<file path="src/rtl/reg_bank.sv">
// Register bank for a small accumulator CPU: eight 12-bit registers loaded from the
// shared bus, PC/AC/R1 increment and AC clear, a data-memory write strobe and a write status.
module reg_bank #(
  parameter int N = 17
) (
  input  logic         clk,
  input  logic         rst_n,
  input  logic [N-1:0] busin,
  input  logic         wr_valid,
  input  logic [3:0]   write_en,
  input  logic [3:0]   inc_en,
  output logic [11:0]  r1,
  output logic [11:0]  r2,
  output logic [11:0]  r3,
  output logic [11:0]  r4,
  output logic [11:0]  ir,
  output logic [11:0]  ac,
  output logic [11:0]  ar,
  output logic [11:0]  pc,
  output logic         dm_we,
  output logic [11:0]  dm_wdata,
  output logic         wr_done,
  output logic         wr_err
);

  // Handshake: wr_valid has no ready partner; the bank always accepts, so every edge
  // with wr_valid=1 is one write transaction, reported one cycle later on wr_done/wr_err.

  localparam logic [3:0] CODE_FIRST = 4'd4;
  localparam logic [3:0] CODE_LAST  = 4'd12;

  // One-hot destination: bit 0 = IR (code 4) ... bit 8 = DM (code 12).
  localparam int SEL_IR = 0;
  localparam int SEL_AC = 1;
  localparam int SEL_AR = 2;
  localparam int SEL_R1 = 3;
  localparam int SEL_R2 = 4;
  localparam int SEL_R3 = 5;
  localparam int SEL_R4 = 6;
  localparam int SEL_PC = 7;
  localparam int SEL_DM = 8;

  logic [11:0] wdata;
  logic        mapped;
  logic        accept;
  logic        reject;
  logic [8:0]  sel;

  assign wdata = busin[11:0];

  // Upper bus bits are deliberately dropped on every write.
  if (N > 12) begin : g_hi_bits
    logic unused_hi;
    assign unused_hi = ^busin[N-1:12];
  end

  always_comb begin
    sel    = '0;
    mapped = (write_en >= CODE_FIRST) && (write_en <= CODE_LAST);
    accept = wr_valid && mapped;
    reject = wr_valid && !mapped;
    if (accept) begin
      sel = 9'd1 << (write_en - CODE_FIRST);
    end
  end

  always_ff @(posedge clk or negedge rst_n) begin
    if (!rst_n) begin
      ir       <= '0;
      ac       <= '0;
      ar       <= '0;
      r1       <= '0;
      r2       <= '0;
      r3       <= '0;
      r4       <= '0;
      pc       <= '0;
      dm_we    <= 1'b0;
      dm_wdata <= '0;
      wr_done  <= 1'b0;
      wr_err   <= 1'b0;
    end else begin
      if (sel[SEL_IR]) ir <= wdata;
      if (sel[SEL_AR]) ar <= wdata;
      if (sel[SEL_R2]) r2 <= wdata;
      if (sel[SEL_R3]) r3 <= wdata;
      if (sel[SEL_R4]) r4 <= wdata;

      // Write beats clear, clear beats increment.
      if (sel[SEL_AC])     ac <= wdata;
      else if (inc_en[3])  ac <= '0;
      else if (inc_en[1])  ac <= ac + 12'd1;

      if (sel[SEL_PC])     pc <= wdata;
      else if (inc_en[0])  pc <= pc + 12'd1;

      if (sel[SEL_R1])     r1 <= wdata;
      else if (inc_en[2])  r1 <= r1 + 12'd1;

      dm_we <= sel[SEL_DM];
      if (sel[SEL_DM]) dm_wdata <= wdata;

      wr_done <= accept;
      wr_err  <= reject;
    end
  end

endmodule

</file>
<file path="config.mk">
export PLATFORM = asap7
export DESIGN_NAME = reg_bank
export DESIGN_NICKNAME = d
export VERILOG_FILES = /design/src/rtl/reg_bank.sv
export SDC_FILE = /design/constraint.sdc
export NUM_CORES = 1
export LEC_CHECK = 0
export BUFFER_PORTS_ARGS = -buffer_cell BUFx2_ASAP7_75t_R
export CORE_MARGIN = 1.5
export CORE_UTILIZATION = 45
export CORNER = WC
export CTS_CLUSTER_DIAMETER = 8
export DETAILED_ROUTE_END_ITERATION = 6
export GPL_TIMING_DRIVEN = 1
export PLACE_DENSITY = 0.69
export REMOVE_ABC_BUFFERS = 1
export SYNTH_ARGS = -nofsm -noshare
export SYNTH_HDL_FRONTEND = slang
export SYNTH_SLANG_ARGS = --single-unit
</file>
<file path="constraint.sdc">
# times in ps, capacitances in fF
create_clock -name clk -period 535 [get_ports clk]
set_input_delay 80.25 -clock clk [delete_from_list [all_inputs] [get_ports clk]]
set_output_delay 80.25 -clock clk [all_outputs]
set_load 2 [all_outputs]
</file>
==> metrics.cfg, run 1 <==
[cts]
clock_tree_from_tritoncts=built
cts.path.max_buffers=2
total_of_cells_resized_after_clock_tree_synthesis=0
post_cts.repair.setup_buffers=0
post_cts_hold_buffer_count=0
cts-buffers-inserted=9
worst_setup_hold_path_clk_slew_ps=49
htree_num_levels=3
clock-root-buffer=BUFx4_ASAP7_75t_R
clock_latency_ps=100
clock-sinks=111

[hold_path]
hold_path.class=in2async

[setup_path]
crit_path_frequent_cell=OR4x1_ASAP7_75t_R
cp_max_fo=7
critical_path.slowest_cell=DFFASRHQNx1_ASAP7_75t_R
ff2ff_setup_slack_ps=95
crit_path_start=pc[0]$_DFFE_PN0P_
critical_path_arrival_ps=506
required_ps=602
critical_path.top_delay_family=simple AND/OR/NAND/NOR gates
r2r-end=pc[11]$_DFFE_PN0P_
worst-path-buf-inv=0
reg2reg_depth=5
worst_setup_path_start_kind=register
critPathKind=reg2reg
critical-path-max-stage-delay_ps=129
crit_path_end_kind=register
cp.depth=5
crit_path_end=pc[11]$_DFFE_PN0P_
worst_r2r_startpoint=pc[0]$_DFFE_PN0P_
timing.critical_path.cells=OR4x1 > OR3x1 > OR4x1 > XNOR2x1 > OAI21x1

[finish]
area_growth_pct=21.44
layoutNonFillerInstCount=918
mostFrequentLayoutCells=BUFx2_ASAP7_75t_R (139), INVx1_ASAP7_75t_R (125), DFFASRHQNx1_ASAP7_75t_R (111), TIEHIx1_ASAP7_75t_R (111), AO21x1_ASAP7_75t_R (67)
mostFrequentLayoutCell=BUFx2_ASAP7_75t_R
post-route-cell-area_um2=99.03
post_route_cells_drive_above_1_share=0.2902
diodes=0
final_net_count=843

[route]
routed_via_density=6.341
drt.antenna.violating_nets=0
drc=0
vias=5821
drt_pass_1_iters=4
postRouteWirelength_um=1890
route.detailed.wl_per_inst_um=2.059
dr.first_iter.drc_count=136

[yosys]
yosysWarningCount=1
ys_seq_area_frac=0.5160
synth_area_um2=81.55
netlist-cell-type-count=32
synthCells=585
post_synth.cell_area_avg_um2=0.1394
ys_ff_latch=111

[floorplan]
core-area_um2=177.9
chipHeight_um=16.46
i_o_pins=139
effective_utilization_at_floorplan=0.4584
die_outline_area_um2=271.0
die_w_um=16.46
number_of_rows_in_the_core_area=49

[sta]
rsz0062_at_grt=false
finalSetupViolCount=0
maxClockFrequency_mhz=2274
finalClockSkew_ps=7.957
layout_worst_path_cycle_share=0.8218
slew_headroom=0.2718
hold_violations=0
final-max-slew-violation-count=0
worstMarginPinSlew_ps=233.0
final.min_clock_period_ps=439.7
fin_tns_setup_ps=0

[power_and_ir_drop]
p_leak_nw=873.6
finalPower_mw=0.6363
power_density_nw_per_um2=6425
worst_ir_drop_vdd_v=0.001843

[flow_run]
drv_cap=0

[placement]
routabilityCongestion=0.5583
dpl-instance-area_um2=97.09
place.detailed.hpwl_um=1376
placedCellCount=902
place.port_buffers=133

[global_route]
gr-usage-all-layers=0.08526
first_pass_grt_wire_length_um=2912
first_global_vias=5374
pin_count_of_the_biggest_net_entering_global_routing=76
globalRouteOverflowTotal=0

[outcome]
status=completed

## report_power, final
part / internal (mW) / switching [mW]
sequential: 0.236 / 0.0403
clock: 0.0462 / 0.0647
combinational: 0.130 / 0.118
total: 0.412 / 0.223
## per-layer routing
metal | wire length [um] | vias to the layer above | share of wire | GRT usage
M1 | - | 2162 | - | -
M3 | 893 | 390 | 0.47 | 0.1640
M7 | 0 | - | 0 | 0
M4 | 192 | 85 | 0.10 | 0.02447
M5 | 93 | 0 | 0.049 | 0.02912
M2 | 710 | 3184 | 0.38 | 0.2018
M6 | 0 | 0 | 0 | 0
## sequential cells by signal, summed over array words and instances (netlist names)
register	cells
r4	12
r1	12
pc	12
r3	12
wr_err	1
wr_done	1
ir	12
dm_wdata	12
ac	12
r2	12
dm_we	1
ar	12
## metrics by stage
stage / worst slack, ps / hold slack, ps / utilization
3_3_place_gp: 76.98 / 90.15 / 0.5458
6_report: 95.33 / 6.963 / 0.5567
2_1_floorplan: 103.3 / 52.00 / -
5_1_grt: 88.28 / 4.374 / 0.5567
4_1_cts: 100.6 / 7.918 / 0.5567
3_5_place_dp: 69.91 / 90.59 / 0.5458
## synthesized netlist by cell type (all sizes together)
cell | count | area (um^2)
AND3 | 14 | 1.225
AO32 | 2 | 0.2333
AOI21 | 7 | 0.8165
AND4 | 3 | 0.3062
TIEHI | 1 | 0.04374
XOR2 | 2 | 0.3208
OR4 | 14 | 1.429
OA211 | 2 | 0.2333
AOI22 | 2 | 0.2916
OA21 | 48 | 4.899
OR2 | 3 | 0.2624
BUF | 34 | 2.668
OAI21 | 7 | 0.8165
AO21 | 68 | 5.963
AND5 | 1 | 0.1166
OR5 | 1 | 0.1166
NAND2 | 46 | 4.024
XNOR2 | 20 | 3.295
INV | 125 | 5.468
AO22 | 4 | 0.5249
DFFASRHQN | 111 | 42.08
OR3 | 16 | 1.414
NOR3 | 3 | 0.4811
NOR2 | 43 | 3.762
AND2 | 8 | 0.7582
## kinds of logic (layout without fill, tap and decap cells)
group | count (synthesis) | in the layout | synth area share
buffers and inverters | 159 | 284 | 0.09977
DFF | 111 | 111 | 0.5160
other | 1 | 111 | 0.0005364
and+or+nand+nor | 152 | 152 | 0.1704
AOI/OAI and AO/OA | 140 | 140 | 0.1690
xor gates and xnor gates | 22 | 22 | 0.04434
## area by class of cell
class,instances,area [um^2]
clock inverters,4,0.4082
clock buffers,12,1.531
repair buffers,143,10.54
flip-flops and latches,111,42.08
inverters,125,5.468
tie cells,111,4.855
fillers,963,78.86
multi-input cells,314,31.29
well taps,98,2.858
## how the worst min path moves through the flow
stage,start,end,slack (ps)
floorplan,rst_n,ac[0]$_DFFE_PN0P_,52
CTS,wr_valid,wr_err$_DFF_PN0_,8
global route,wr_valid,wr_err$_DFF_PN0_,4
finish,rst_n,r1[8]$_DFFE_PN0P_,7
detailed placement,ac[8]$_DFFE_PN0P_,ac[8]$_DFFE_PN0P_,91
global placement,ac[8]$_DFFE_PN0P_,ac[8]$_DFFE_PN0P_,90
No activity file was read; power rests on OpenSTA's default activity.
==> run 2, diff against run 1 <==
--- a/config.mk
+++ b/config.mk
@@ -12,7 +12,7 @@
 export CTS_CLUSTER_DIAMETER = 8
 export DETAILED_ROUTE_END_ITERATION = 6
 export GPL_TIMING_DRIVEN = 1
-export PLACE_DENSITY = 0.69
+export PLACE_DENSITY = 0.72
 export REMOVE_ABC_BUFFERS = 1
 export SYNTH_ARGS = -nofsm -noshare
 export SYNTH_HDL_FRONTEND = slang
==> constraint.sdc (replaced) <==
# times in ps, capacitances in fF
create_clock -name clk -period 380 [get_ports clk]
set_input_delay 57 -clock clk [delete_from_list [all_inputs] [get_ports clk]]
set_output_delay 57 -clock clk [all_outputs]
set_load 2 [all_outputs]
==> run 2 against run 1 <==
Effect of this change:
- the run now ends with setup timing unresolved
- via count grew 4.6%
- maximum frequency up 13%
- setup slack worse by 100 ps
- register-to-register slack lost 100 ps
- sequential share of layout area fell by 1.7 points
- utilization rose by 2.4 points
- routed wire length rose by 2.8%
- final cell count increased by 5.1%
- clock skew down 0.61 ps
==> metrics.cfg, run 2 (synthesized netlist as in run 1, its figures left out) <==
[power_and_ir_drop]
p_leak_nw=963.9
p_sw_mw=0.3177
power.share.switching=0.3499
power_density_nw_per_um2=8795
internal-power_mw=0.5894
finalPower_mw=0.9081
share_seq_of_total_power=0.415
clkPwrFrac=0.157
worst_ir_drop_vdd_v=0.003026
combPwrFrac=0.429

[setup_path]
worst_setup_path_start_kind=register
required_ps=446
critPathKind=reg2reg
crit_path_end=pc[11]$_DFFE_PN0P_
cp_max_fo=5
reg2reg_depth=5
crit_path_start=pc[5]$_DFFE_PN0P_
ff2ff_setup_slack_ps=-10
crit_path_end_kind=register
worst_r2r_startpoint=pc[5]$_DFFE_PN0P_
r2r-end=pc[11]$_DFFE_PN0P_
critical_path_arrival_ps=456

[sta]
final.min_clock_period_ps=389.5
rsz0062_at_grt=true
finalClockSkew_ps=7.346
hold_violations=0
layout_worst_path_cycle_share=1.025
worstMarginPinSlew_ps=137.0
slew_headroom=0.5719
setup_ws_ps=-9.509
fin_tns_setup_ps=-20.61
finalSetupViolCount=5
maxClockFrequency_mhz=2567
final-max-slew-violation-count=0

[floorplan]
chipHeight_um=16.46
core-area_um2=177.9
i_o_pins=139
effective_utilization_at_floorplan=0.4584
die_w_um=16.46
die_outline_area_um2=271.0
number_of_rows_in_the_core_area=49

[finish]
mostFrequentLayoutCell=BUFx2_ASAP7_75t_R
fillerInstances=957
mostFrequentLayoutCells=BUFx2_ASAP7_75t_R (177), INVx1_ASAP7_75t_R (125), DFFASRHQNx1_ASAP7_75t_R (111), TIEHIx1_ASAP7_75t_R (111), AO21x1_ASAP7_75t_R (67)
final_net_count=890
area_growth_pct=26.62
diodes=0
post-route-cell-area_um2=103.3
post_route_cells_drive_above_1_share=0.3333
finalCoreUtilization=0.5804

[route]
route.detailed.wl_per_inst_um=2.013
postRouteWirelength_um=1943
routed_via_density=6.310
wl_m2_um=702
drt_pass_1_iters=2
drt.antenna.violating_nets=0
drc=0
m4_length_um=209
dr.first_iter.drc_count=204
vias=6089
m3WireLength_um=954

[cts]
clock-sinks=111
clock_latency_ps=97
cts-buffers-inserted=9
worst_setup_hold_path_clk_slew_ps=45
clock-root-buffer=BUFx4_ASAP7_75t_R
htree_num_levels=3
cts.path.max_buffers=2
clock_tree_from_tritoncts=built

[outcome]
status=finished with violations
failed_checks=setup timing

[placement]
place.port_buffers=133
routabilityCongestion=0.5594
dpl-instance-area_um2=100.6
place.detailed.hpwl_um=1438

[global_route]
first_pass_grt_wire_length_um=2974
pin_count_of_the_biggest_net_entering_global_routing=40
first_global_vias=5548
globalRouteOverflowTotal=0
gr-usage-all-layers=0.08721

[flow_run]
drv_cap=0

[hold_path]
hold_path.class=in2reg

==> run 2: what timing repair did <==
action                                 in CTS  in global routing
pin swaps                                   2                  5
setup endpoints to repair                   4                  8
hold buffers                                4                  0
endpoints found under the hold margin      43                  0
setup buffers                               2                  1
==> run 2: routing by layer <==
layer	track usage	share of wire
M7	0	0
M6	0	0
M5	0.02138	0.039
M4	0.02623	0.11
M3	0.1785	0.49
M2	0.1998	0.36
==> run 2: area by class of cell <==
class,count,area [um^2],area share
Tap cell,98,2.858,0.02768
Clock inverter,2,0.1604,0.001553
Sequential cell,111,42.08,0.4075
Clock buffer,14,1.516,0.01469
Timing Repair Buffer,190,14.84,0.1437
Inverter,125,5.468,0.05295
Tie cell,111,4.855,0.04702
Multi-Input combinational cell,314,31.48,0.3049
==> run 2: worst min-delay path by stage <==
stage,from,end,depth (start not counted)
after floorplan,rst_n,ac[0]$_DFFE_PN0P_,0
after global placement,rst_n,r1[9]$_DFFE_PN0P_,1
after detailed placement,rst_n,r1[9]$_DFFE_PN0P_,1
after CTS,inc_en[3],ac[4]$_DFFE_PN0P_,3
after global routing,inc_en[3],ac[4]$_DFFE_PN0P_,3
final,inc_en[3],ac[4]$_DFFE_PN0P_,3
==> run 2: stage by stage <==
stage	hold slack (ps)	setup WS (ps)	std cells
final	7.102	-9.509	965
after global routing	2.346	-17.26	965
after CTS	4.207	-6.605	964
after detailed placement	87.70	-8.140	942
after global placement	86.65	-4.559	942
after floorplan	28.75	-28.44	661
==> run 2: power by group through the flow <==
stage          registers, mW  clock network (mW)  logic [mW]
6_report               0.377               0.142       0.389
5_1_grt                0.381               0.151       0.410
4_1_cts                0.376               0.143       0.391
3_5_place_dp           0.384                   0       0.388
3_3_place_gp           0.382                   0       0.383
2_1_floorplan          0.389                   0       0.241
==> run 2: worst max-delay path, cell delays in order, from the launching register on <==
cell and delay, ps:
DFFASRHQNx1_ASAP7_75t_R 101, OR4x1_ASAP7_75t_R 65, OR3x2_ASAP7_75t_R 67, OR4x1_ASAP7_75t_R 69
XNOR2x1_ASAP7_75t_R 37, OAI21x1_ASAP7_75t_R 19
==> run 3, diff against run 2 <==
--- a/config.mk
+++ b/config.mk
@@ -5,14 +5,15 @@
 export SDC_FILE = /design/constraint.sdc
 export NUM_CORES = 1
 export LEC_CHECK = 0
+export ABC_AREA = 1
 export BUFFER_PORTS_ARGS = -buffer_cell BUFx2_ASAP7_75t_R
 export CORE_MARGIN = 1.5
-export CORE_UTILIZATION = 45
+export CORE_UTILIZATION = 51
 export CORNER = WC
 export CTS_CLUSTER_DIAMETER = 8
 export DETAILED_ROUTE_END_ITERATION = 6
 export GPL_TIMING_DRIVEN = 1
-export PLACE_DENSITY = 0.72
+export PLACE_DENSITY = 0.79
 export REMOVE_ABC_BUFFERS = 1
 export SYNTH_ARGS = -nofsm -noshare
 export SYNTH_HDL_FRONTEND = slang
==> run 3 against run 2 <==
Effect of this change:
- the run now ends clean
- synthesized cell count rose by 11%
- combinational power is 17% lower
- hold slack worse by 1.2 ps
==> metrics.cfg, run 3 <==
[sta]
final.min_clock_period_ps=362.8
slew_headroom=0.5018
worstMarginPinSlew_ps=159.4
finalSetupViolCount=0
final-max-slew-violation-count=0
whs_ps=5.919
finalClockSkew_ps=7.515
hold_violations=0
maxClockFrequency_mhz=2756
rsz0062_at_grt=false
layout_worst_path_cycle_share=0.9547

[route]
vias=6406
routed_via_density=6.256
route.detailed.wl_per_inst_um=1.905
postRouteWirelength_um=1951
dr.first_iter.drc_count=162
drt_pass_1_iters=4
drc=0
drt.antenna.violating_nets=0

[setup_path]
critPathKind=reg2out
critical_path_arrival_ps=306
cp_max_fo=3
crit_path_end_kind=primary output
worst_setup_path_start_kind=register
required_ps=323

[finish]
final_net_count=951
post_route_cells_drive_above_1_share=0.2705
mostFrequentLayoutCells=BUFx2_ASAP7_75t_R (168), INVx1_ASAP7_75t_R (138), DFFASRHQNx1_ASAP7_75t_R (111), TIEHIx1_ASAP7_75t_R (111), NOR2x1_ASAP7_75t_R (100)
area_growth_pct=23.05
diodes=0
mostFrequentLayoutCell=BUFx2_ASAP7_75t_R
layoutNonFillerInstCount=1024

[cts]
worst_setup_hold_path_clk_slew_ps=47
total_of_cells_resized_after_clock_tree_synthesis=0
clock_tree_from_tritoncts=built
cts-buffers-inserted=9
cts.path.max_buffers=2
clock-sinks=111
clock-root-buffer=BUFx4_ASAP7_75t_R
clock_latency_ps=99
htree_num_levels=3

[hold_path]
hold_path.class=in2reg

[outcome]
status=completed

[power_and_ir_drop]
worst_ir_drop_vdd_v=0.002361
power_density_nw_per_um2=7484
p_leak_nw=1013

[floorplan]
number_of_rows_in_the_core_area=48
die_outline_area_um2=261.3
i_o_pins=139
effective_utilization_at_floorplan=0.5199
die_w_um=16.17
chipHeight_um=16.17
core-area_um2=170.1

[yosys]
ys_seq_area_frac=0.4759
ys_ff_latch=111
synthCells=649
ys.flop_type=DFFASRHQNx1_ASAP7_75t_R
synth_area_leader_cell=DFFASRHQNx1_ASAP7_75t_R
async_reset_ff_frac=1.000
yosysWarningCount=1
post_synth.cell_area_avg_um2=0.1362
post-synth-top-count-cell=INVx1_ASAP7_75t_R
yosysTopAreaCellShare=0.4759
netlist-cell-type-count=29
ys_top_cells_by_area=DFFASRHQNx1_ASAP7_75t_R (48%), NOR2x1_ASAP7_75t_R (9.9%), AO21x1_ASAP7_75t_R (7.9%)
synth_area_um2=88.41
yosys-top-cells-count=INVx1_ASAP7_75t_R (138), DFFASRHQNx1_ASAP7_75t_R (111), NOR2x1_ASAP7_75t_R (100)

[placement]
placedCellCount=988
routabilityCongestion=0.5599
place.port_buffers=133
place.detailed.hpwl_um=1474

[global_route]
first_global_vias=5799
gr-usage-all-layers=0.09112
pin_count_of_the_biggest_net_entering_global_routing=44
first_pass_grt_wire_length_um=3055
globalRouteOverflowTotal=0

[flow_run]
drv_cap=0

==> run 3: timing repair <==
action,in CTS,in global routing
hold buffers,11,3
setup buffers,0,6
endpoints found under the hold margin,75,3
setup endpoints to repair,0,2
==> run 3: critical path, cell delays in order, from the launching register on <==
cell and delay (ps):
DFFASRHQNx1_ASAP7_75t_R 118, INVx1_ASAP7_75t_R 45, BUFx2_ASAP7_75t_R 44
==> run 3: area by class of cell <==
cell class | instances | area (um^2)
inverters | 146 | 6.503
repair buffers | 183 | 14.04
fillers | 945 | 61.27
well taps | 96 | 2.799
tie cells | 111 | 4.855
multi-input cells | 361 | 36.64
clock inverters | 5 | 0.6853
clock buffers | 11 | 1.196
flip-flops and latches | 111 | 42.08
==> run 3: metal layers <==
layer  routed length, um  vias to the layer above  share of wire  global-route usage
M1                     -                     2417              -                   -
M2                   726                     3454           0.37              0.2180
M3                   852                      453           0.44              0.1643
M4                   286                       82           0.15             0.03690
M5                    85                        0          0.044             0.03171
M6                     0                        0              0                   0
M7                     0                        -              0                   0
==> run 3: metrics by stage <==
stage	power, mW	util	worst slack, ps	setup TNS, ps	cell area [um^2]
6_report	0.8142	0.6397	17.22	0	108.8
5_1_grt	0.8475	0.6397	0.1348	0	108.8
4_1_cts	0.8166	0.6358	6.304	0	108.1
3_5_place_dp	0.6771	0.6200	16.89	0	105.4
3_3_place_gp	0.6736	0.6200	19.52	0	105.4
2_1_floorplan	0.5636	-	-8.021	-288.8	90.08
==> run 3: power breakdown <==
part           internal, mW  leakage, nW  switching [mW]
Combinational         0.150          730           0.173
Clock                0.0508         27.9          0.0916
Sequential            0.308          255          0.0393
==> run 3: path summary, 6_finish.rpt <==
kind | endpoint | startpoint | slack [ps] | depth (start not counted)
max | ac[2] | ac[2]$_DFFE_PN0P_ | 17 | 2
min | ac[7]$_DFFE_PN0P_ | busin[7] | 6 | 3
max reg2reg | ac[11]$_DFFE_PN0P_ | ac[7]$_DFFE_PN0P_ | 17 | 8
min reg2reg | dm_wdata[6]$_DFFE_PN0P_ | dm_wdata[6]$_DFFE_PN0P_ | 101 | 2
max in group asynchronous | pc[5]$_DFFE_PN0P_ | rst_n | 253 | 4
min in group asynchronous | ir[0]$_DFFE_PN0P_ | rst_n | 15 | 3
==> run 3: cells by family (layout without fill, tap and decap cells) <==
family	Yosys count	after routing	synth area share
compound gates	152	152	0.1786
other cells	1	111	0.0004947
simple gates	201	201	0.2213
buf+inv	176	345	0.1092
flops	111	111	0.4759
xor+xnor	8	8	0.01451
